### src/rtl/neck_pkg.sv
`default_nettype none
// ============================================================================
// Module      : neck_pkg
// Description : Shared types and helpers for the neck detector. Holds the FSM
//               state encoding, the judge mode encodings and a signed
//               saturation helper used by the difference chain.
// Revision    : 1.0 - initial release
// ============================================================================
package neck_pkg;

    // FSM state, also exported on the debug 'state' port
    typedef enum logic [1:0] {
        IDLE    = 2'd0,
        MONITOR = 2'd1,
        CUT     = 2'd2,
        BLANK   = 2'd3
    } neck_state_e;

    // Judge modes; 2'b11 behaves exactly like 2'b10
    localparam logic [1:0] c_mode_d1       = 2'b00;
    localparam logic [1:0] c_mode_d12      = 2'b01;
    localparam logic [1:0] c_mode_d123     = 2'b10;
    localparam logic [1:0] c_mode_d123_alt = 2'b11;

    // Fill level at which the difference history is fully populated
    localparam logic [2:0] c_fill_full = 3'd4;

    // Clamp a sign-extended value to the signed range of a w-bit word.
    // Valid for w in 2..31; the caller truncates the result to w bits.
    function automatic logic signed [31:0] sat_signed(
        input logic signed [31:0] v,
        input int                 w
    );
        logic signed [31:0] hi;
        logic signed [31:0] lo;
        hi = (32'sd1 <<< (w - 1)) - 32'sd1;
        lo = -(32'sd1 <<< (w - 1));
        if (v > hi) begin
            return hi;
        end else if (v < lo) begin
            return lo;
        end
        return v;
    endfunction

endpackage : neck_pkg
`default_nettype wire

### src/rtl/neck_dif_sat.sv
`default_nettype none
// ============================================================================
// Module      : neck_dif_sat
// Description : Three-stage saturated difference chain. On every en_sample it
//               forms d1 = x[n]-x[n-1], d2 = d1[n]-d1[n-1], d3 = d2[n]-d2[n-1]
//               at DATA_W+1 bits, clamps each to DATA_W bits and keeps the
//               clamped values as history. A fill counter (saturating at 4)
//               marks when the history is complete enough to judge.
// Ports       : clk, rst_n        - clock, asynchronous active-low reset
//               en_sample         - one-cycle strobe, sample_data valid
//               sample_data       - signed input sample
//               d1, d2, d3        - registered saturated differences
//               dif_valid         - one-cycle pulse, d1..d3 updated
//               judge_valid       - accompanies dif_valid when history full
// Revision    : 1.0 - initial release
// ============================================================================
module neck_dif_sat
    import neck_pkg::*;
#(
    parameter int DATA_W = 12
) (
    input  logic                     clk,
    input  logic                     rst_n,
    input  logic                     en_sample,
    input  logic signed [DATA_W-1:0] sample_data,
    output logic signed [DATA_W-1:0] d1,
    output logic signed [DATA_W-1:0] d2,
    output logic signed [DATA_W-1:0] d3,
    output logic                     dif_valid,
    output logic                     judge_valid
);

    logic signed [DATA_W-1:0] x_prev_q, x_prev_d;
    logic signed [DATA_W-1:0] d1_q, d1_d;
    logic signed [DATA_W-1:0] d2_q, d2_d;
    logic signed [DATA_W-1:0] d3_q, d3_d;
    logic [2:0]               fill_q, fill_d;
    logic                     dif_valid_q, dif_valid_d;
    logic                     judge_valid_q, judge_valid_d;

    logic signed [DATA_W:0]   w_d1_wide, w_d2_wide, w_d3_wide;
    logic signed [DATA_W-1:0] w_d1_sat, w_d2_sat, w_d3_sat;

    // Each stage subtracts at one extra bit so the true difference is never
    // lost before clamping; the next stage works from the clamped value.
    always_comb begin
        w_d1_wide = {sample_data[DATA_W-1], sample_data} - {x_prev_q[DATA_W-1], x_prev_q};
        w_d1_sat  = DATA_W'(sat_signed(32'(w_d1_wide), DATA_W));
        w_d2_wide = {w_d1_sat[DATA_W-1], w_d1_sat} - {d1_q[DATA_W-1], d1_q};
        w_d2_sat  = DATA_W'(sat_signed(32'(w_d2_wide), DATA_W));
        w_d3_wide = {w_d2_sat[DATA_W-1], w_d2_sat} - {d2_q[DATA_W-1], d2_q};
        w_d3_sat  = DATA_W'(sat_signed(32'(w_d3_wide), DATA_W));
    end

    always_comb begin
        x_prev_d      = x_prev_q;
        d1_d          = d1_q;
        d2_d          = d2_q;
        d3_d          = d3_q;
        fill_d        = fill_q;
        dif_valid_d   = en_sample;
        // Judging needs four samples of history already in place
        judge_valid_d = en_sample && (fill_q == c_fill_full);
        if (en_sample) begin
            x_prev_d = sample_data;
            d1_d     = w_d1_sat;
            d2_d     = w_d2_sat;
            d3_d     = w_d3_sat;
            if (fill_q != c_fill_full) begin
                fill_d = fill_q + 3'd1;
            end
        end
    end

    always_ff @(posedge clk or negedge rst_n) begin
        if (!rst_n) begin
            x_prev_q      <= '0;
            d1_q          <= '0;
            d2_q          <= '0;
            d3_q          <= '0;
            fill_q        <= '0;
            dif_valid_q   <= 1'b0;
            judge_valid_q <= 1'b0;
        end else begin
            x_prev_q      <= x_prev_d;
            d1_q          <= d1_d;
            d2_q          <= d2_d;
            d3_q          <= d3_d;
            fill_q        <= fill_d;
            dif_valid_q   <= dif_valid_d;
            judge_valid_q <= judge_valid_d;
        end
    end

    assign d1          = d1_q;
    assign d2          = d2_q;
    assign d3          = d3_q;
    assign dif_valid   = dif_valid_q;
    assign judge_valid = judge_valid_q;

endmodule : neck_dif_sat
`default_nettype wire

### src/rtl/neck_detector.sv
`default_nettype none
// ============================================================================
// Module      : neck_detector
// Description : Neck judge for the welder control chain. Builds saturated
//               1st/2nd/3rd-order differences of filtered samples, qualifies
//               each judged sample against runtime thresholds in the selected
//               mode, declares a neck after CONFIRM_N consecutive hits, then
//               cuts welder power for HOLD_CYCLES clocks followed by a
//               BLANK_CYCLES judging blackout.
// Ports       : clk, rst_n        - clock, asynchronous active-low reset
//               en_sample         - one-cycle strobe, sample_data valid
//               sample_data       - signed filtered sample
//               arm               - level, 1 = detection enabled
//               mode              - 00 d1, 01 d1&d2, 1x d1&d2&d3
//               thr1..thr3        - signed strict thresholds
//               d1..d3, dif_valid - registered differences and update pulse
//               neck_flag         - one-cycle pulse on neck declaration
//               power_switch      - 1 = welder power on
//               state             - FSM state (debug)
//               neck_count        - saturating neck event count
// Config      : NECK_DET_STATS_EN - when defined, neck_count counts events;
//               otherwise neck_count is tied to zero.
// Revision    : 1.0 - initial release
// ============================================================================
module neck_detector
    import neck_pkg::*;
#(
    parameter int DATA_W       = 12,
    parameter int CONFIRM_N    = 3,
    parameter int HOLD_CYCLES  = 100000,
    parameter int BLANK_CYCLES = 50000
) (
    input  logic                     clk,
    input  logic                     rst_n,
    input  logic                     en_sample,
    input  logic signed [DATA_W-1:0] sample_data,
    input  logic                     arm,
    input  logic [1:0]               mode,
    input  logic signed [DATA_W-1:0] thr1,
    input  logic signed [DATA_W-1:0] thr2,
    input  logic signed [DATA_W-1:0] thr3,
    output logic signed [DATA_W-1:0] d1,
    output logic signed [DATA_W-1:0] d2,
    output logic signed [DATA_W-1:0] d3,
    output logic                     dif_valid,
    output logic                     neck_flag,
    output logic                     power_switch,
    output logic [1:0]               state,
    output logic [15:0]              neck_count
);

    localparam int c_tmr_max = (HOLD_CYCLES > BLANK_CYCLES) ? HOLD_CYCLES : BLANK_CYCLES;
    localparam int c_tmr_w   = $clog2(c_tmr_max + 1);
    localparam int c_hit_w   = $clog2(CONFIRM_N + 1);

    // Timers count down to zero, so a window of N clocks loads N-1
    localparam logic [c_tmr_w-1:0] c_hold_load  = c_tmr_w'(HOLD_CYCLES - 1);
    localparam logic [c_tmr_w-1:0] c_blank_load = c_tmr_w'(BLANK_CYCLES - 1);
    localparam logic [c_tmr_w-1:0] c_tmr_one    = c_tmr_w'(1);
    localparam logic [c_hit_w-1:0] c_hit_last   = c_hit_w'(CONFIRM_N - 1);
    localparam logic [c_hit_w-1:0] c_hit_full   = c_hit_w'(CONFIRM_N);
    localparam logic [c_hit_w-1:0] c_hit_one    = c_hit_w'(1);

    logic w_judge_valid;
    logic w_judge;
    logic w_q1, w_q2, w_q3;
    logic w_qualify;

    neck_state_e               state_q, state_d;
    logic [c_hit_w-1:0]        hit_q, hit_d;
    logic [c_tmr_w-1:0]        timer_q, timer_d;
    logic                      power_q, power_d;
    logic                      neck_flag_q, neck_flag_d;

    neck_dif_sat #(
        .DATA_W (DATA_W)
    ) u_dif (
        .clk         (clk),
        .rst_n       (rst_n),
        .en_sample   (en_sample),
        .sample_data (sample_data),
        .d1          (d1),
        .d2          (d2),
        .d3          (d3),
        .dif_valid   (dif_valid),
        .judge_valid (w_judge_valid)
    );

    // The judge looks at the freshly registered differences in the cycle
    // they appear, so its verdict lands one clock after dif_valid.
    assign w_judge = dif_valid && w_judge_valid;
    assign w_q1    = d1 > thr1;
    assign w_q2    = d2 > thr2;
    assign w_q3    = d3 > thr3;

    always_comb begin
        case (mode)
            c_mode_d1:   w_qualify = w_q1;
            c_mode_d12:  w_qualify = w_q1 && w_q2;
            default:     w_qualify = w_q1 && w_q2 && w_q3;
        endcase
    end

    always_comb begin
        state_d     = state_q;
        hit_d       = hit_q;
        timer_d     = timer_q;
        power_d     = power_q;
        neck_flag_d = 1'b0;
        if (!arm) begin
            // Disarming wins in every state, including mid-cut
            state_d = IDLE;
            hit_d   = '0;
            timer_d = '0;
            power_d = 1'b1;
        end else begin
            case (state_q)
                IDLE: begin
                    state_d = MONITOR;
                    hit_d   = '0;
                    power_d = 1'b1;
                end
                MONITOR: begin
                    power_d = 1'b1;
                    if (w_judge) begin
                        if (w_qualify) begin
                            if (hit_q == c_hit_last) begin
                                state_d     = CUT;
                                hit_d       = c_hit_full;
                                timer_d     = c_hold_load;
                                power_d     = 1'b0;
                                neck_flag_d = 1'b1;
                            end else begin
                                hit_d = hit_q + c_hit_one;
                            end
                        end else begin
                            hit_d = '0;
                        end
                    end
                end
                CUT: begin
                    power_d = 1'b0;
                    if (timer_q == '0) begin
                        state_d = BLANK;
                        timer_d = c_blank_load;
                        power_d = 1'b1;
                        hit_d   = '0;
                    end else begin
                        timer_d = timer_q - c_tmr_one;
                    end
                end
                BLANK: begin
                    power_d = 1'b1;
                    hit_d   = '0;
                    if (timer_q == '0) begin
                        state_d = MONITOR;
                    end else begin
                        timer_d = timer_q - c_tmr_one;
                    end
                end
                default: begin
                    state_d = IDLE;
                    hit_d   = '0;
                    timer_d = '0;
                    power_d = 1'b1;
                end
            endcase
        end
    end

`ifdef NECK_DET_STATS_EN
    logic [15:0] count_q, count_d;

    // Counts with the flag being raised so the two appear on the same clock
    always_comb begin
        count_d = count_q;
        if (neck_flag_d && (count_q != 16'hFFFF)) begin
            count_d = count_q + 16'd1;
        end
    end

    assign neck_count = count_q;
`else
    assign neck_count = 16'h0000;
`endif

    always_ff @(posedge clk or negedge rst_n) begin
        if (!rst_n) begin
            state_q     <= IDLE;
            hit_q       <= '0;
            timer_q     <= '0;
            power_q     <= 1'b1;
            neck_flag_q <= 1'b0;
`ifdef NECK_DET_STATS_EN
            count_q     <= '0;
`endif
        end else begin
            state_q     <= state_d;
            hit_q       <= hit_d;
            timer_q     <= timer_d;
            power_q     <= power_d;
            neck_flag_q <= neck_flag_d;
`ifdef NECK_DET_STATS_EN
            count_q     <= count_d;
`endif
        end
    end

    assign neck_flag    = neck_flag_q;
    assign power_switch = power_q;
    assign state        = state_q;

endmodule : neck_detector
`default_nettype wire

### config.mk
export PLATFORM = ihp-sg13g2
export DESIGN_NAME = neck_detector
export DESIGN_NICKNAME = d
export VERILOG_FILES = /design/src/rtl/neck_pkg.sv /design/src/rtl/neck_dif_sat.sv /design/src/rtl/neck_detector.sv
export SDC_FILE = /design/constraint.sdc
export NUM_CORES = 1
export LEC_CHECK = 0
export BUFFER_PORTS_ARGS = -buffer_cell sg13g2_buf_2
export CORE_MARGIN = 20
export CORE_UTILIZATION = 60
export CTS_BUF_LIST = sg13g2_buf_16
export CTS_CLUSTER_DIAMETER = 100
export DETAILED_ROUTE_END_ITERATION = 7
export GPL_TIMING_DRIVEN = 0
export PLACE_DENSITY = 0.83
export SYNTH_ARGS = -nofsm -noshare
export SYNTH_HDL_FRONTEND = slang
export SYNTH_SLANG_ARGS = --single-unit
### constraint.sdc
create_clock -name clk -period 8.1 [get_ports clk]
set_input_delay 1.62 -clock clk [delete_from_list [all_inputs] [get_ports clk]]
set_output_delay 1.62 -clock clk [all_outputs]
set_load 0.05 [all_outputs]
After elaboration in Yosys (flattened, before gate mapping)
Cells that the tools add are included.
{"block": "word_totals", "out_inout_bits": 57, "regBits": 76, "inputBits": 54, "word_cells": 100}
{"block": "op_classes", "mux": 47, "n_eq_ne": 14, "n_addsub": 6, "n_reduce_logical": 12, "order_cmp": 9}
{"cell": "$mux W12", "count": 9}
{"cell": "$mux W17", "count": 6}
{"cell": "$pmux W17 S3", "count": 1}
{"cell": "$gt A13 B12 Y1 const B", "count": 3}
{"cell": "$lt A13 B12 Y1 const B", "count": 3}
{"cell": "$sub A12 B12 Y13", "count": 3}
{"cell": "$gt A12 B12 Y1", "count": 3}
{"cell": "$mux W2", "count": 11}
{"cell": "$ne A3 B3 Y1 const B", "count": 7}
{"cell": "$logic_not A17 Y1", "count": 1}
{"cell": "$sub A17 B1 Y17 const B", "count": 1}
{"cell": "$mux W1", "count": 16}
{"cell": "$reduce_and A5 Y1", "count": 2}
{"cell": "$pmux W2 S4", "count": 1}
{"cell": "$eq A2 B2 Y1 const B", "count": 3}
{"cell": "$pmux W2 S3", "count": 1}
{"cell": "$eq A2 B1 Y1 const B", "count": 2}
{"cell": "$logic_and A1 B1 Y1", "count": 4}
{"cell": "$logic_not A2 Y1", "count": 2}
{"cell": "$ne A4 B1 Y1 const B", "count": 1}
{"cell": "$reduce_and A2 Y1", "count": 2}
{"cell": "$add A3 B1 Y3 const B", "count": 1}
{"cell": "$eq A3 B3 Y1 const B", "count": 1}
{"cell": "$pmux W1 S3", "count": 1}
{"cell": "other kinds (3)", "count": 3}

Depth between registers and ports, before layout
Gate-level depths: netlist of the first run.
{"block": "depth", "depth_word": 15, "ltp_mapped": 31, "depth_no_buf": 20}

Cells and area by module
A second synthesis of the first run with hierarchy kept.
{"block": "unflattened", "hier_cells": 1026, "area_unflattened_um2": 13041.0}
{"module": "neck_dif_sat", "seq_area_each_um2": 2596.4, "cells_per_inst": 696, "area_per_inst_um2": 8956.9, "n_inst": 1}
{"module": "neck_detector", "seq_area_each_um2": 1126.7, "cells_per_inst": 330, "area_per_inst_um2": 4084.1, "n_inst": 1}

Worst setup path after synthesis of the first run
OpenSTA, ideal clock, no wires.
{"block": "synth_path", "path_kind": "input-to-reg", "from": "in sample_data[5]", "to": "reg u_dif.d3_q[3] (netlist: u_dif.d3[3])", "path_stages": 24, "setup_ns": 0.136, "arrival_ns": 4.703, "path_slack_ns": 3.261, "t_required_ns": 7.964, "n_path_buf": 4, "cell_sequence": "nand2b_2 -> a21o_1 -> a221oi_1 -> and3_1 -> buf_8 -> nand4_1 -> a221oi_1 -> a221oi_1 -> a221oi_1 -> nand2b_2 -> nand3_1 -> buf_4 -> a221oi_1 -> buf_4 -> a221oi_1 -> nor2_2 -> nor4_1 -> o21ai_1 -> a22oi_1 -> nor3_2 -> a21o_2 -> and3_1 -> buf_8 -> a221oi_1"}
{"block": "synth_between", "elab_chain_cells": 15, "elab_cells_between_ends": 21, "cone_classes": "3 x add/sub; 6 x order compare; 12 x mux"}
{"element": "from (decl)", "line": "neck_detector.sv:36", "source": "input logic signed [DATA_W-1:0] sample_data,"}
{"element": "$sub A12 B12 Y13 *", "line": "neck_dif_sat.sv:47", "source": "w_d1_wide = {sample_data[DATA_W-1], sample_data} - {x_prev_q[DATA_W-1], x_prev_q};"}
{"element": "$lt A13 B12 Y1", "line": "neck_pkg.sv:40", "source": "end else if (v < lo) begin"}
{"element": "$mux W1", "line": "neck_pkg.sv:40"}
{"element": "$mux W1", "line": "neck_pkg.sv:38", "source": "if (v > hi) begin"}
{"element": "$mux W12 *", "line": "neck_pkg.sv:43", "source": "return v;"}
{"element": "$sub A12 B12 Y13 *", "line": "neck_dif_sat.sv:49", "source": "w_d2_wide = {w_d1_sat[DATA_W-1], w_d1_sat} - {d1_q[DATA_W-1], d1_q};"}
{"element": "$lt A13 B12 Y1", "line": "neck_pkg.sv:40"}
{"element": "$mux W1", "line": "neck_pkg.sv:40"}
{"element": "$mux W1", "line": "neck_pkg.sv:38"}
{"element": "$mux W12 *", "line": "neck_pkg.sv:43"}
{"element": "$sub A12 B12 Y13 *", "line": "neck_dif_sat.sv:51", "source": "w_d3_wide = {w_d2_sat[DATA_W-1], w_d2_sat} - {d2_q[DATA_W-1], d2_q};"}
{"element": "$lt A13 B12 Y1", "line": "neck_pkg.sv:40"}
{"element": "$mux W1", "line": "neck_pkg.sv:40"}
{"element": "$mux W1", "line": "neck_pkg.sv:38"}
{"element": "$mux W12 *", "line": "neck_pkg.sv:43"}
{"element": "to (signal assigned)", "line": "neck_dif_sat.sv:80", "source": "d3_q <= '0;"}
{"element": "to (signal assigned)", "line": "neck_dif_sat.sv:88", "source": "d3_q <= d3_d;"}
{"element": "to (decl)", "line": "neck_dif_sat.sv:36", "source": "logic signed [DATA_W-1:0] d3_q, d3_d;"}
Mark *: on every way between the ends. The rest lies on a longest branch, timed or not.
A chain may end at the register's enable or synchronous reset.

Worst setup path after layout of the first run
{"block": "layout_path", "from": "in sample_data[0]", "to": "reg u_dif.d3_q[9] (netlist: u_dif.d3[9])"}
The elaborated chain is that of the path after synthesis.

==> results of run 1 <==
-- sequential cells by signal, indices dropped and copies added, names as in the netlist --
name,cells
timer_q,17
u_dif.d2,12
hit_q,2
u_dif.dif_valid,1
u_dif.judge_valid,1
u_dif.fill_q,3
state,2
u_dif.x_prev_q,12
neck_flag,1
u_dif.d1,12
u_dif.d3,12
power_switch,1
-- through the flow --
step           total power, mW  cell area [um2]
2_1_floorplan             1.73            13100
3_3_place_gp              2.01            13900
3_5_place_dp              2.05            14200
4_1_cts                   2.50            15000
5_1_grt                   2.68            15000
6_report                  2.52            15000
-- cell usage in the layout, fill, tap and decap left out, types with 45 or more instances in the layout --
| cell | instances |
|---|---|
| nor2_1 | 97 |
| nand2_1 | 95 |
| a221oi_1 | 45 |
| buf_2 | 97 |
| xnor2_1 | 45 |
| a21oi_1 | 69 |
| o21ai_1 | 119 |
| inv_1 | 73 |
| dfrbpq_1 | 76 |
| buf_1 | 109 |
-- cells by family after synthesis --
logic type      Yosys count  share of synthesized area (%)
flops                    76                           28.7
mux                      13                           1.82
buf+inv                 158                           9.25
compound gates          282                           22.7
xor+xnor                 76                           8.50
simple gates            425                           28.9
other cells               1                         0.0559
-- where the power goes --
group | internal [mW] | switching (mW) | total (mW)
Clock | 0.304 | 0.132 | 0.436
Combinational | 0.528 | 0.867 | 1.40
Sequential | 0.640 | 0.0481 | 0.688
-- routing by layer --
metal	up-vias	routed length, um	global-route usage (%)
Metal3	297	14400	19.7
Metal4	7	1500	0.311
Metal5	-	54	0
Metal2	3508	14600	28.3
Metal1	3919	-	-
-- how the worst max path moves through the flow --
stage	end	cells past startpoint
floorplan	u_dif.d3[3]	24
global placement	u_dif.d3[9]	26
detailed placement	u_dif.d3[9]	29
CTS	u_dif.d3[1]	29
global route	u_dif.d3[9]	29
finish	u_dif.d3[9]	29
-- worst max-delay path: cells and delay by family --
family / cells / cell delay [ns]
buf+inv: 9 / 1.13
compound gates: 11 / 1.89
simple gates: 9 / 1.29
-- cell type report --
cell class / instances / area share (%)
clock buffers: 17 / 5.14
repair buffers: 131 / 7.42
flip-flops and latches: 76 / 24.8
multi-input cells: 796 / 53.7
inverters: 69 / 2.50
plain buffers: 89 / 5.51
clock inverters: 4 / 0.145
tie cells: 16 / 0.774
==> out/qor.yml, run 1 <==
status: "finished, violations left"
failed_checks: "fanout limit"
setup_violations: 0
viasPerCell: 6.45
ys_types: 39
synth_flop_cell: "dfrbpq_1"
drive_above_1_share_pct: 12.6
hold_class: "reg -> reg"
drt_pass1_iterations: 5
critical_path_class: "in -> reg"
ant_nets: 0
syn_area_per_cell_um2: 12.6
ir_drop_mv: 4.80
dp_cells: 1177
wl_per_cell_um: 25.5
root_buffer: "buf_16"
max_slew_margin_pct: 82.4
rsz0062_at_grt: "false"
postCtsSetupBuffers: 0
gp_congestion: 0.494
drt-total-wl_mm: 30.5
initial_core_util_pct: 61.5
cts.sinks: 76
synth_most_common_cell: "o21ai_1"
grt-ovfl-total: 0
finClkSkew_ns: 0.00516
cts_made_buffers: 17
die_h_um: 187
io_pins: 111
dieArea_um2: 35000
synth_warnings: 1
synth_top_area_cell: "dfrbpq_1"
area_growth_pct: 15.5
post-dp-hpwl_mm: 24.4
synth_seq_cells: 76
synthTopCellsByArea: "dfrbpq_1 (29%), o21ai_1 (8.3%), nor2_1 (5.4%)"
multiInputGateArea_um2: 8050
cpMaxStageDelayCell: "a221oi_1"
drc_errors: 0
grt_max_degree: 17
final.min_clock_period_ns: 5.86
hold_end: "u_dif.fill_q[2]"
fin_tns_setup_ns: 0
die_x_um: 187
nWellTaps: 0
yosysSeqAreaShare_pct: 28.7
syn_area_um2: 13000
grt_pass1_wl_mm: 48.1
seqCellArea_um2: 3720
first_iter_violations: 554
worstReg2RegStart: "u_dif.x_prev_q[7]"
diodes: 0
final_cells: 1198
design.core.area_um2: 21100
critPathLaunchType: "primary input"
p_per_area_nw_per_um2: 168
hp-start: "u_dif.fill_q[2]"
rows: 38
fin_util_pct: 71.1
clockBufferDepth: 2
crit_arrival_ns: 5.93
cp.required_ns: 8.17
end_kind: "register"
cpMostUsedCell: "a221oi_1"
globalRouteTotalUtil_pct: 11.9
finalCritPeriodShare_pct: 72.4
fillers: 1078
min_path_cells: 1
drv_fanout: 1
pre_cts_slack_ns: 2.19
worst_slew_pin_slew_ns: 0.441
cts_hold_buf: 0
path_max_fanout: 8
hold_viol: 0
h-tree-depth: 4
post_cts_resized: 0
maxSlewViolCount: 0
num_vias: 7731
maxCapViolations: 0
antenna_found_initial: 0
r2r-end: "u_dif.d3[9]"
leakage_nw: 469
fmax_ghz: 0.171
reg2reg_slack_ns: 3.50
synth_top_area_share_pct: 28.7
cpPeakStageDelay_ns: 0.34
path_clk_slew_ns: 0.02
portBuffers: 89
setup_ws_ns: 2.24
final_nets: 1250
r2r_cells: 27
ys_top_cells_by_count: "o21ai_1 (119), nor2_1 (97), nand2_1 (95), dfrbpq_1 (76)"
grt_pass1_vias: 7539
cts_tree: "built"
synthCells: 1031
clkLatencyLatePin_ns: 0.22
holdWs_ns: 0.289
critPathLaunch: "sample_data[0]"
Note: power is estimated with default switching activity, not from simulation.
==> run 2, diff against run 1 <==
--- a/config.mk
+++ b/config.mk
@@ -7,12 +7,12 @@
 export LEC_CHECK = 0
 export BUFFER_PORTS_ARGS = -buffer_cell sg13g2_buf_2
 export CORE_MARGIN = 20
-export CORE_UTILIZATION = 60
+export CORE_UTILIZATION = 54
 export CTS_BUF_LIST = sg13g2_buf_16
 export CTS_CLUSTER_DIAMETER = 100
 export DETAILED_ROUTE_END_ITERATION = 7
 export GPL_TIMING_DRIVEN = 0
-export PLACE_DENSITY = 0.83
+export PLACE_DENSITY = 0.79
 export SYNTH_ARGS = -nofsm -noshare
 export SYNTH_HDL_FRONTEND = slang
 export SYNTH_SLANG_ARGS = --single-unit
==> constraint.sdc (replaced) <==
create_clock -name clk -period 5.15 [get_ports clk]
set_input_delay 1.03 -clock clk [delete_from_list [all_inputs] [get_ports clk]]
set_output_delay 1.03 -clock clk [all_outputs]
set_load 0.05 [all_outputs]
==> run 2 against run 1 <==
Total power increased by 60%. The run still ends with fanout limit unresolved. Setup slack lost 2.1 ns. Via count increased by 0.48%. Sequential share of layout area is 0.15 points lower.
==> out/qor.yml, run 2 (synthesis results as in run 1) <==
metal3WireLength_mm: 14.5
path_clk_slew_ns: 0.02
fmax_ghz: 0.201
top_register: "timer_q"
drc_errors: 0
hold_class: "reg -> reg"
worst_slew_pin_slew_ns: 0.441
gp_congestion: 0.567
initial_core_util_pct: 55.6
num_vias: 7768
holdWs_ns: 0.280
ant_nets: 0
wl_per_cell_um: 25.6
clkLatencyLatePin_ns: 0.22
final_nets: 1260
die_x_um: 195
layout_commonest_cell: "o21ai_1"
grt_pass1_vias: 7550
viasPerCell: 6.43
setup_violations: 0
seqPwrFrac_pct: 26.9
maxSlewViolCount: 0
hold_viol: 0
wl_metal2_mm: 14.6
cpPeakStageDelay_ns: 0.23
cpMostUsedCell: "buf_2"
maxCapViolations: 0
clock_power_share_pct: 17.0
p_int_mw: 2.34
max_slew_margin_pct: 82.4
largest_reg_flops: 17
dieArea_um2: 38000
drv_fanout: 1
drt-total-wl_mm: 30.9
clockBufferDepth: 2
diodes: 0
antenna_found_initial: 0
p_switching_mw: 1.68
cts.sinks: 76
area_growth_pct: 16.2
mostFrequentLayoutCells: "o21ai_1 (119), buf_1 (115), buf_2 (101)"
leakage_nw: 606
h-tree-depth: 4
drive_above_1_share_pct: 13.0
finalCritPeriodShare_pct: 96.8
nWellTaps: 0
sw_frac_of_total_pct: 41.7
cpMaxStageDelayCell: "a221oi_1"
post-dp-hpwl_mm: 24.7
io_pins: 111
cts_tree: "built"
setup_ws_ns: 0.165
portBuffers: 89
die_h_um: 195
p_per_area_nw_per_um2: 267
grt-ovfl-total: 0
status: "finished, violations left"
critical_path_class: "in -> reg"
end_kind: "register"
root_buffer: "buf_16"
cts_made_buffers: 17
fin_util_pct: 64.6
failed_checks: "fanout limit"
comb_power_share_pct: 56.1
cp.required_ns: 5.22
finClkSkew_ns: 0.00739
ir_drop_mv: 10.2
finalPower_mw: 4.02
rows: 40
dr_wl_metal4_mm: 1.68
final.min_clock_period_ns: 4.99
path_max_fanout: 8
grt_pass1_wl_mm: 48.4
first_iter_violations: 406
design.core.area_um2: 23400
reg2reg_slack_ns: 0.76
crit_arrival_ns: 5.06
critPathLaunchType: "primary input"
grt_max_degree: 17
globalRouteTotalUtil_pct: 10.8
drt_pass1_iterations: 5
pre_cts_slack_ns: -0.127
==> run 2: power by group through the flow <==
stage	sequential, mW	combinational [mW]	clock, mW
2_1_floorplan	1.26	1.46	0
3_3_place_gp	1.08	2.09	0
3_5_place_dp	1.09	2.15	0
4_1_cts	1.08	2.17	0.692
5_1_grt	1.09	2.46	0.718
6_report	1.08	2.26	0.685
==> run 2: final timing paths <==
kind	startpoint	cells after the start	to
max	sample_data[5]	31	u_dif.d3[9]
min	u_dif.fill_q[2]	1	u_dif.fill_q[2]
max reg2reg	u_dif.x_prev_q[7]	31	u_dif.d3[9]
min reg2reg	u_dif.fill_q[2]	1	u_dif.fill_q[2]
max in group asynchronous	rst_n	5	u_dif.dif_valid
min in group asynchronous	rst_n	3	u_dif.d1[4]
==> run 2: area by class of cell <==
cell class                 instances  area (um2)
multi-input combinational        796        8060
clock inverter                     4        21.8
fill                            1234        8280
timing repair buffer             141        1190
inverter                          69         376
buffer                            89         827
sequential                        76        3720
tie                               16         116
clock buffer                      17         771
==> run 2: metrics by stage <==
| step | std cells | setup TNS [ns] | area [um2] |
|---|---|---|---|
| 3_3_place_gp | 1135 | 0 | 13900 |
| 4_1_cts | 1199 | 0 | 15000 |
| 2_1_floorplan | 1046 | 0 | 13100 |
| 5_1_grt | 1208 | -0.0476 | 15100 |
| 6_report | 1208 | 0 | 15100 |
| 3_5_place_dp | 1178 | -0.929 | 14200 |
==> run 2: timing repair <==
action / 4_1_cts / 5_1_grt
setup buffers: 0 / 9
hold buffers: 0 / 0
gates resized for setup: 0 / 5
endpoints found under the setup margin: 0 / 12
==> run 2: worst max-delay path: cells and delay by family <==
| family | cells | cell delay [ns] |
|---|---|---|
| AOI/OAI and AO/OA | 11 | 1.54 |
| buffers and inverters | 11 | 1.27 |
| and+or+nand+nor | 9 | 1.20 |
==> run 2: routing by layer <==
layer / up-vias / share of wire, % / GRT usage, %
Metal5: - / 0.17 / 0.0635
Metal4: 6 / 5.4 / 0.533
Metal3: 256 / 47 / 18.1
Metal2: 3560 / 47 / 25.2
Metal1: 3946 / - / -
